`src/rtl/mxint8_blk_seq.sv`:
```
`timescale 1ns/1ps
// mxint8_blk_seq
// Collects one MX block of FP32 elements, derives the block's shared E8M0 scale
// from the largest element exponent, then replays the elements in arrival order
// to the FP32->INT8 quantizer along with that scale.
module mxint8_blk_seq #(
  parameter  int BLK_SIZE = 32,
  localparam int IDX_W    = $clog2(BLK_SIZE)
) (
  input  logic             clk,
  input  logic             rst,
  input  logic             in_valid,
  output logic             in_ready,
  input  logic [31:0]      in_data,
  output logic             q_valid,
  input  logic             q_ready,
  output logic [31:0]      q_data,
  output logic [7:0]       q_shared_exp,
  output logic [IDX_W-1:0] q_idx,
  output logic             q_last,
  output logic             blk_nan,
  output logic             busy
);

  // state | meaning
  // FILL  | accepting elements into the buffer, tracking max exponent and NaN/Inf
  // SCALE | single cycle: publish shared scale, prime first replay element
  // DRAIN | replaying buffered elements to the quantizer in arrival order

  typedef enum logic [1:0] {
    FILL  = 2'd0,
    SCALE = 2'd1,
    DRAIN = 2'd2
  } state_e;

  localparam logic [IDX_W-1:0] FIRST_IDX = '0;
  localparam logic [IDX_W-1:0] LAST_IDX  = IDX_W'(BLK_SIZE - 1);

  state_e           state_q;
  logic [IDX_W-1:0] wr_cnt_q;
  logic [IDX_W-1:0] rd_idx_q;
  logic [IDX_W-1:0] rd_idx_d;
  logic [7:0]       max_exp_q;
  logic             nan_seen_q;
  logic             q_valid_q;
  logic             q_last_q;
  logic             blk_nan_q;
  logic [31:0]      q_data_q;
  logic [7:0]       q_shared_exp_q;
  logic [31:0]      mem_q [BLK_SIZE];
  logic [7:0]       in_exp;
  logic             in_fire;
  logic             q_fire;

  // in_ready is gated by rst so nothing is accepted on the reset edge.
  assign in_exp   = in_data[30:23];
  assign in_ready = (state_q == FILL) && !rst;
  assign in_fire  = in_valid && in_ready;
  assign q_fire   = q_valid_q && q_ready;
  assign rd_idx_d = rd_idx_q + IDX_W'(1);

  assign q_valid      = q_valid_q;
  assign q_data       = q_data_q;
  assign q_shared_exp = q_shared_exp_q;
  assign q_idx        = rd_idx_q;
  assign q_last       = q_last_q;
  assign blk_nan      = blk_nan_q;
  assign busy         = (state_q != FILL) || (wr_cnt_q != '0);

  // Element buffer; contents are meaningless until written, so it carries no reset.
  always_ff @(posedge clk) begin
    if (in_fire) begin
      mem_q[wr_cnt_q] <= in_data;
    end
  end

  // Block sequencing FSM with registered quantizer-side outputs.
  always_ff @(posedge clk) begin
    if (rst) begin
      state_q        <= FILL;
      wr_cnt_q       <= '0;
      rd_idx_q       <= '0;
      max_exp_q      <= '0;
      nan_seen_q     <= 1'b0;
      q_valid_q      <= 1'b0;
      q_data_q       <= '0;
      q_shared_exp_q <= '0;
      q_last_q       <= 1'b0;
      blk_nan_q      <= 1'b0;
    end else begin
      unique case (state_q)
        FILL: begin
          if (in_fire) begin
            wr_cnt_q <= wr_cnt_q + IDX_W'(1);
            if (in_exp > max_exp_q) begin
              max_exp_q <= in_exp;
            end
            if (in_exp == 8'hFF) begin
              nan_seen_q <= 1'b1;
            end
            if (wr_cnt_q == LAST_IDX) begin
              state_q <= SCALE;
            end
          end
        end
        SCALE: begin
          // Any NaN/Inf element poisons the whole block's scale.
          q_shared_exp_q <= nan_seen_q ? 8'hFF : max_exp_q;
          blk_nan_q      <= nan_seen_q;
          rd_idx_q       <= FIRST_IDX;
          q_data_q       <= mem_q[FIRST_IDX];
          q_last_q       <= 1'b0;
          q_valid_q      <= 1'b1;
          state_q        <= DRAIN;
        end
        DRAIN: begin
          if (q_fire) begin
            rd_idx_q <= rd_idx_d;
            if (q_last_q) begin
              q_valid_q  <= 1'b0;
              q_last_q   <= 1'b0;
              max_exp_q  <= '0;
              nan_seen_q <= 1'b0;
              state_q    <= FILL;
            end else begin
              q_data_q <= mem_q[rd_idx_d];
              q_last_q <= (rd_idx_d == LAST_IDX);
            end
          end
        end
        default: state_q <= FILL;
      endcase
    end
  end

endmodule

```
`config.mk`:
```
export PLATFORM = ihp-sg13g2
export DESIGN_NAME = mxint8_blk_seq
export DESIGN_NICKNAME = d
export VERILOG_FILES = /design/src/rtl/mxint8_blk_seq.sv
export SDC_FILE = /design/constraint.sdc
export NUM_CORES = 1
export LEC_CHECK = 0
export ABC_AREA = 1
export BUFFER_PORTS_ARGS = -buffer_cell sg13g2_buf_2
export CAP_MARGIN = 20
export CORE_UTILIZATION = 55
export DETAILED_ROUTE_END_ITERATION = 10
export PLACE_DENSITY = 0.87
export SETUP_SLACK_MARGIN = 0.3
export SYNTH_ARGS = -nofsm -noshare
export SYNTH_HDL_FRONTEND = slang
export SYNTH_SLANG_ARGS = --single-unit
```
`constraint.sdc`:
```
create_clock -name clk -period 1.3 [get_ports clk]
set_input_delay 0 -clock clk [delete_from_list [all_inputs] [get_ports clk]]
set_output_delay 0 -clock clk [all_outputs]
set_load 0.05 [all_outputs]
```
# Yosys cells after proc, flatten, opt, wreduce, memory -nomap -nowiden

Memory sizes are Yosys's and may differ from the RTL's.
Cells that the tools add are included.

Input port bits: 36
Bits in registers: 64
Memories kept: 1
RAM bits: 1024
Word-level logic and storage cells: 70
Output and inout port bits: 50

Add/sub/neg operators: 2
Reduce and logical (&&, ||, !) cells: 17
Multiplexer cells: 27
$lt $le $gt $ge: 1
Equality and inequality tests: 12

Memories:

| memory | depth | width | rd ports | clocked after memory_dff | write ports | line | text |
|---|---|---|---|---|---|---|---|
| mem_q  | 32    | 32    | 2        | 0                        | 1           | 50   | `logic [31:0] mem_q [BLK_SIZE];` |

Operators by type and width:

| kind                                           | number |
|---|---|
| two-way mux 32 bit                             | 2 |
| case mux 32 bit (2 select lines)               | 1 |
| two-way mux 8 bit                              | 5 |
| case mux 8 bit (2 select lines)                | 1 |
| adder 5 x 1 -> 5 bit (second input constant)   | 2 |
| == test 5 bit (second input constant)          | 2 |
| case mux 5 bit (2 select lines)                | 1 |
| AND reduction 5 bit                            | 2 |
| == test 8 bit (second input constant)          | 1 |
| greater-than comparator 8 bit                  | 1 |
| two-way mux 1 bit                              | 8 |
| two-way mux 2 bit                              | 4 |
| != test 2 bit (second input constant)          | 4 |
| != test 2 x 1 -> 1 bit (second input constant) | 3 |
| case mux 1 bit (2 select lines)                | 3 |
| case mux 2 bit (3 select lines)                | 1 |
| AND reduction 3 bit                            | 2 |
| nonzero test 2 bit                             | 3 |
| two-way mux 5 bit                              | 1 |
| nonzero test 5 bit                             | 1 |
| AND reduction 2 bit                            | 2 |
| AND reduction 4 bit                            | 1 |
| logical AND 1 bit                              | 3 |
| == test 2 x 1 -> 1 bit (second input constant) | 1 |
| 4 further kinds                                | 4 |

# Depth between registers and ports, before layout

Gate-level depths: netlist (run 1).

Depth in word-level cells: 5
Mapped depth: 16
Mapped depth without buffers: 14

# Worst setup path before layout (run 1)

No wires, ideal clock.

Path type: register to register
Start point: reg state_q[1]
End point: mem mem_q[23][25]
Setup time: 0.126 ns
Path buffers: 4
Cell stages (with the launch flop): 15
Data arrival time: 1.460 ns
Path slack: -0.286 ns
Cell sequence: dfrbpq_1 -> buf_8 -> nor3_2 -> nand2_2 -> inv_2 -> nand2_2 -> nor2_2 -> buf_8 -> nand2_2 -> inv_4 -> nand3_1 -> buf_8 -> buf_16 -> nand2_1 -> o21ai_1

Word-level cells in the longest chain between the ends: 5

Ends and longest elaborated chain:

| element                                 | line | text |
|---|---|---|
| start: declaration                      | 39   | `state_e state_q;` |
| start signal: assignment                | 80   | `state_q <= FILL;` |
| start signal: assignment                | 102  | `state_q <= SCALE;` |
| start signal: assignment                | 114  | `state_q <= DRAIN;` |
| logical NOT 2 bit                       | 57   | `assign in_ready = (state_q == FILL) && !rst;` |
| logical AND 1 bit                       | 57   |  |
| named net in_ready                      | 13   | `output logic in_ready,` |
| logical AND 1 bit                       | 58   | `assign in_fire = in_valid && in_ready;` |
| two-way mux 1 bit                       | 72   | `if (in_fire) begin` |
| two-way mux 1 bit (implied by the code) | 73   | `mem_q[wr_cnt_q] <= in_data;` |
| end: declaration                        | 50   |  |

The timed path passes the listed nets, and every way through them passes these cells.

# Final worst setup path (run 1)

Start point: reg state_q[1]
End point: mem mem_q[25][10]

Word-level cells in the longest chain between the ends: 5

Ends and longest elaborated chain:

| element                                 | line |
|---|---|
| logical NOT 2 bit                       | 57 |
| logical AND 1 bit                       | 57 |
| logical AND 1 bit                       | 58 |
| two-way mux 1 bit                       | 72 |
| two-way mux 1 bit (implied by the code) | 73 |

Every way passes these cells.

==> flow_summary.yaml, run 1 <==
outcome:
  status: "finished, violations left"
  violations: "fanout limit, setup timing"
drt:
  first_pass_iters: 9
  ant_nets: 0
  drcViolationCount: 0
  vias: 63900
  drt_wl_total_mm: 417
  drtIter0Drc: 12800
  top_layer: "Metal5"
  dr_wl_metal4_mm: 127
  wl_per_cell_um: 55.9
  avgViaCountPerCell: 8.57
  routedLengthmetal2_mm: 148
  dr_wl_metal3_mm: 134
logic_synthesis:
  ys_ff_latch: 1088
  syn_avg_cell_area_um2: 17.1
  synth_top_cells_by_count: "nand2_1 (1326), o21ai_1 (1089), dfrbpq_1 (1088)"
  netlist_top_cells_area: "dfrbpq_1 (59%), o21ai_1 (11%), nand2_1 (11%)"
  synth_ff_type: "dfrbpq_1"
  ys_types: 31
  synth_seq_area_share: 0.592
  yosys.area.top_type: "dfrbpq_1"
  yosys_warnings: 1
  synth_most_common_cell: "nand2_1"
  syn_inst: 5257
  synth_top_area_share: 0.592
  synth_area_um2: 90100
sta:
  timing.fmax_mhz: 470
  fanout_violations: 1
  worstMarginPinSlew_ns: 0.528
  finalSetupViolCount: 1086
  relSlewSlack: 0.789
  grt_setup_unrepaired: "yes"
  hold_violations: 0
  setup_slack_ns: -0.826
  skew_ns: 0.0250
  finalCritPeriodShare: 1.64
  layout_min_cycle_time_ns: 2.13
  slew_viol_final: 0
pwr:
  power.leakage_uw: 3.59
  power.density_nw_per_um2: 652
  ir_drop_mv: 24.6
setup_path:
  cp_top_family: "buffers and inverters"
  crit_chain: "nor3_2 > nand2_2 > inv_2 > buf_1 > nand2_2 > buf_2 > nor2_2 > buf_8 > nand2_2 > buf_16 > buf_16 > buf_16 > o21ai_1"
  slowest_stage: "o21ai_1"
  crit_buf_inv: 7
  critPathRequiredTime_ns: 1.46
  path_max_fanout: 8
  startpoint_type: "flop"
  endpoint_kind: "flop"
  crit_type: "reg -> reg"
  crit_path_max_incr_delay_ns: 0.42
  critical_path_arrival_ns: 2.29
grt:
  antenna_found_initial: 0
  grt_use_total: 0.224
  overflow: 0
  grt_pass1_vias: 53700
  grt_max_degree: 17
  grt_pass1_wl_mm: 485
layout:
  areaGrowthSynthToFinish_pct: 43.9
  nets: 7485
  drive_gt1_frac: 0.210
  fin_util: 0.800
floorplanning:
  taps: 0
  die-area_um2: 193000
  core-area_um2: 162000
  io-pin-count: 86
  die_h_um: 440
  rows: 106
  start_util: 0.556
  die_w_um: 440
clocking:
  cts_buffer_depth: 4
  clock-root-buffer: "buf_16"
  clock_latency_ns: 0.45
  htreeDepth: 5
  cts_buffers: 185
  cts_sinks: 1088
  clkTransAtPathRegs_ns: 0.03
  cts_tree: "built"
hold_path:
  hold_class: "in -> reg"
placed_design:
  portBuffers: 85
  place_congestion: 0.504
  hpwl_mm: 174
  place_worst_setup_slack_ns: -0.484
job:
  max_cap_viol_count: 0
stage by stage:
stage	hold WS (ns)	total power [uW]	instance area [um^2]	cells	setup TNS, ns
floorplan	0.0994	48300	99700	6344	-128.50
global placement	0.196	48800	107000	6930	-25.68
detailed placement	0.222	48900	107000	6939	-56.18
CTS	0.00905	81000	125000	7314	-65.97
global route	0.0469	84800	130000	7455	-413.51
finish	0.109	84500	130000	7457	-368.03
cell usage in the layout, fill, tap and decap left out, drive strengths merged, types with 27 or more instances in the layout:
| cell | n |
|---|---|
| a22oi | 431 |
| nand3 | 312 |
| o21ai | 1089 |
| a21oi | 127 |
| buf | 1604 |
| nand2 | 1367 |
| dfrbpq | 1088 |
| dlygate4sd3 | 34 |
| inv | 102 |
| nor2 | 131 |
| nand4 | 27 |
| tiehi | 1088 |
path summary, 6_finish.rpt:
| check | start | end | slack (ns) | depth (start not counted) |
|---|---|---|---|---|
| worst min-delay path | in_data[5] | mem_q[31][5]$_DFFE_PP_ | 0.11 | 3 |
| worst min register to register | mem_q[24][3]$_DFFE_PP_ | mem_q[24][3]$_DFFE_PP_ | 0.29 | 2 |
| worst max register to register | state_q[1]$_SDFFE_PP0P_ | mem_q[25][10]$_DFFE_PP_ | -0.83 | 13 |
| worst max-delay path | state_q[1]$_SDFFE_PP0P_ | mem_q[25][10]$_DFFE_PP_ | -0.83 | 13 |
flip-flops by register name, summed over array words and instances (netlist names), 2 cells and up:
register      count
max_exp_q         8
wr_cnt_q          5
mem_q          1024
q_data           32
state_q           2
q_shared_exp      8
q_idx             5
worst min-delay path: stages:
cell and delay (ns):
buf_2 0.14, inv_1 0.23, a21oi_2 0.12
final cells by class:
type | instances | area (um^2)
flip-flops and latches | 1088 | 53300
inverters | 102 | 737
tie cells | 1088 | 7900
diodes | 2 | 10.9
multi-input cells | 3539 | 31900
repair buffers | 1445 | 27000
fillers | 4325 | 32400
clock buffers | 193 | 8750
power breakdown:
part,internal [uW],total (uW),switching [uW]
Clock,21700,34500,12900
Combinational,720,3080,2360
Sequential,46300,46900,591
repair_timing:
| action | CTS | global route |
|---|---|---|
| resized for setup | 737 | 365 |
| setup buffers | 150 | 139 |
| pin swaps | 114 | 108 |
| setup endpoints to repair | 1093 | 1108 |
| hold buffers | 32 | 2 |
| endpoints found under the hold margin | 156 | 3 |
layer usage:
metal,track usage,vias to the layer above
Metal5,0.00188,-
Metal4,0.128,1659
Metal3,0.278,11000
Metal2,0.524,29000
Metal1,-,22300
logic make-up (layout without fill, tap and decap cells):
kind of cell	count (synthesis)	in the layout	share of synthesized area
other	1	1090	0.0000806
flip-flops	1088	1088	0.592
AND/OR/NAND/NOR	1886	1886	0.162
buffers and inverters	629	1740	0.0692
XOR/XNOR	4	4	0.000645
AO/OA/AOI/OAI	1649	1649	0.176
Note: power is estimated with default switching activity, not from simulation.
==> run 2: changes to the inputs <==
--- a/config.mk
+++ b/config.mk
@@ -11,6 +11,7 @@
 export CORE_UTILIZATION = 55
 export DETAILED_ROUTE_END_ITERATION = 10
 export PLACE_DENSITY = 0.87
+export REMOVE_ABC_BUFFERS = 1
 export SETUP_SLACK_MARGIN = 0.3
 export SYNTH_ARGS = -nofsm -noshare
 export SYNTH_HDL_FRONTEND = slang
==> constraint.sdc (replaced) <==
create_clock -name clk -period 1.9 [get_ports clk]
set_input_delay 0 -clock clk [delete_from_list [all_inputs] [get_ports clk]]
set_output_delay 0 -clock clk [all_outputs]
set_load 0.05 [all_outputs]
==> flow_summary.yaml, run 2 (same netlist as run 1, synthesis figures left out) <==
sta:
  timing.fmax_mhz: 592
  relSlewSlack: 0.827
  grt_setup_unrepaired: "yes"
  finalCritPeriodShare: 0.889
  finalSetupViolCount: 0
  worstMarginPinSlew_ns: 0.434
  hold_violations: 0
  layout_min_cycle_time_ns: 1.69
  skew_ns: 0.0191
  finalSetupTns_ns: 0
  fanout_violations: 1
  slew_viol_final: 0
setup_path:
  r2r_slack_ns: 0.21
  rr_worst_depth: 9
  crit_path_end: "mem_q[4][7]$_DFFE_PP_"
  cp_top_family: "buffers and inverters"
  crit_chain: "nor3_2 > nand2_2 > nor3_1 > buf_4 > nand2_1 > buf_1 > buf_1 > nand2_1 > o21ai_1"
  critical_path_arrival_ns: 1.96
  setup.worst_path.start: "state_q[0]$_SDFFE_PP0P_"
  timing.rr.end: "mem_q[4][7]$_DFFE_PP_"
  path_max_fanout: 8
  timing.rr.start: "state_q[0]$_SDFFE_PP0P_"
  startpoint_type: "flop"
  endpoint_kind: "flop"
  crit_path_max_incr_delay_ns: 0.24
  path_depth: 9
  crit_type: "reg -> reg"
  crit_buf_inv: 3
  critPathRequiredTime_ns: 2.17
  slowest_stage: "buf_1"
pwr:
  pwr-share-seq: 0.576
  intPower_uw: 46900
  power.density_nw_per_um2: 500
  netSwitchingPower_uw: 8620
  switching_share: 0.155
  power.leakage_uw: 4.06
  combPwrFrac: 0.025
  clkPwrFrac: 0.399
  ir_drop_mv: 20.6
layout:
  final_common_cell: "nand2_1"
  layout_common_cells: "nand2_1 (1304), o21ai_1 (1089), tiehi (1088)"
  n_fill_cell: 6609
  drive_gt1_frac: 0.111
  areaGrowthSynthToFinish_pct: 23.3
  final_area_um2: 111000
  nets: 7026
  antenna_cells: 0
  largest_reg_flops: 1024
  top_register: "mem_q"
floorplanning:
  die_h_um: 440
  io-pin-count: 86
  rows: 106
  start_util: 0.556
  core-area_um2: 162000
  die_w_um: 440
  die-area_um2: 193000
  taps: 0
placed_design:
  hpwl_mm: 160
  placed_area_um2: 100000
  portBuffers: 85
  place_congestion: 0.482
drt:
  avgViaCountPerCell: 6.90
  dr_wl_metal4_mm: 35.4
  drcViolationCount: 0
  ant_nets: 0
  dr_wl_metal3_mm: 97.2
  drt_wl_total_mm: 244
  first_pass_iters: 6
  vias: 48200
  drtIter0Drc: 5069
  routedLengthmetal2_mm: 110
  top_layer: "Metal5"
  wl_per_cell_um: 34.9
clocking:
  clkTransAtPathRegs_ns: 0.02
  htreeDepth: 5
  clock-root-buffer: "buf_16"
  cts_buffers: 185
  cts_sinks: 1088
  cts_buffer_depth: 4
  clock_latency_ns: 0.42
  cts_tree: "built"
outcome:
  violations: "fanout limit"
  status: "finished, violations left"
grt:
  grt_pass1_vias: 44300
  grt_pass1_wl_mm: 345
  grt_use_total: 0.151
  overflow: 0
  grt_max_degree: 17
  antenna_found_initial: 0
job:
  max_cap_viol_count: 0
hold_path:
  min_from: "rst"
  hold_class: "in -> reg"
## run 2: changes by cell type in the layout (fill, tap and decap cells not counted), moves of 8 or more
cell and delta:
nand2_1 +195, nor2_1 +76, buf_4 -11, buf_8 -264, nand2_2 -195, buf_16 -251, buf_1 +8, a21oi_1 +31
a21oi_2 -31, nor2_2 -76, buf_2 +56
## run 2: area by class of cell
type / instances / area [um^2] / area share
tie: 1088 / 7900 / 0.0711
multi-input combinational: 3539 / 30700 / 0.276
sequential: 1088 / 53300 / 0.480
timing repair buffer: 986 / 9820 / 0.0884
inverter: 102 / 615 / 0.00554
clock buffer: 193 / 8750 / 0.0788
## run 2: worst min-delay path, cell delays in order
cell	delay (ns)
dlygate4sd3_1	0.34
buf_2	0.12
a21oi_1	0.05
## run 2: per-stage QoR
stage / utilization / std cells / setup WS (ns) / hold slack (ns) / power, uW
2_1_floorplan: - / 5817 / -4.24 / 0.0527 / 33000
3_3_place_gp: 0.618 / 6741 / 0.133 / 0.180 / 33300
3_5_place_dp: 0.618 / 6741 / 0.0803 / 0.188 / 33400
4_1_cts: 0.679 / 6978 / 0.216 / 0.0788 / 55100
5_1_grt: 0.686 / 6996 / 0.196 / 0.0898 / 56300
6_report: 0.686 / 6996 / 0.211 / 0.148 / 55500
## run 2: what timing repair did
action                                  CTS  global route
endpoints found under the setup margin  471           697
cloned                                    0             0
hold buffers                             37             0
hold endpoints to repair                234             0
gates resized for setup                 144           235
pin swaps                                 3            24
setup buffers                             7            18
## run 2: power groups by stage
| stage | registers [uW] | logic (uW) | clock network, uW |
|---|---|---|---|
| 2_1_floorplan | 32100 | 853 | 0 |
| 3_3_place_gp | 32200 | 1140 | 0 |
| 5_1_grt | 32000 | 1540 | 22800 |
| 6_report | 32000 | 1410 | 22200 |
| 4_1_cts | 32000 | 1270 | 21900 |
| 3_5_place_dp | 32200 | 1180 | 0 |
## run 2: routing by layer
layer,track usage,up-vias
Metal5,0.00131,-
Metal4,0.0248,178
Metal3,0.220,4304
Metal2,0.376,22500
Metal1,-,21300
## run 2: how the worst min path moves through the flow
stage | endpoint | slack, ns | cells after the start
finish | q_valid$_SDFFE_PP0P_ | 0.15 | 3
global route | q_valid$_SDFFE_PP0P_ | 0.09 | 3
CTS | q_valid$_SDFFE_PP0P_ | 0.08 | 3
detailed placement | state_q[1]$_SDFFE_PP0P_ | 0.19 | 2
global placement | mem_q[31][9]$_DFFE_PP_ | 0.18 | 3
floorplan | q_valid$_SDFFE_PP0P_ | 0.05 | 1
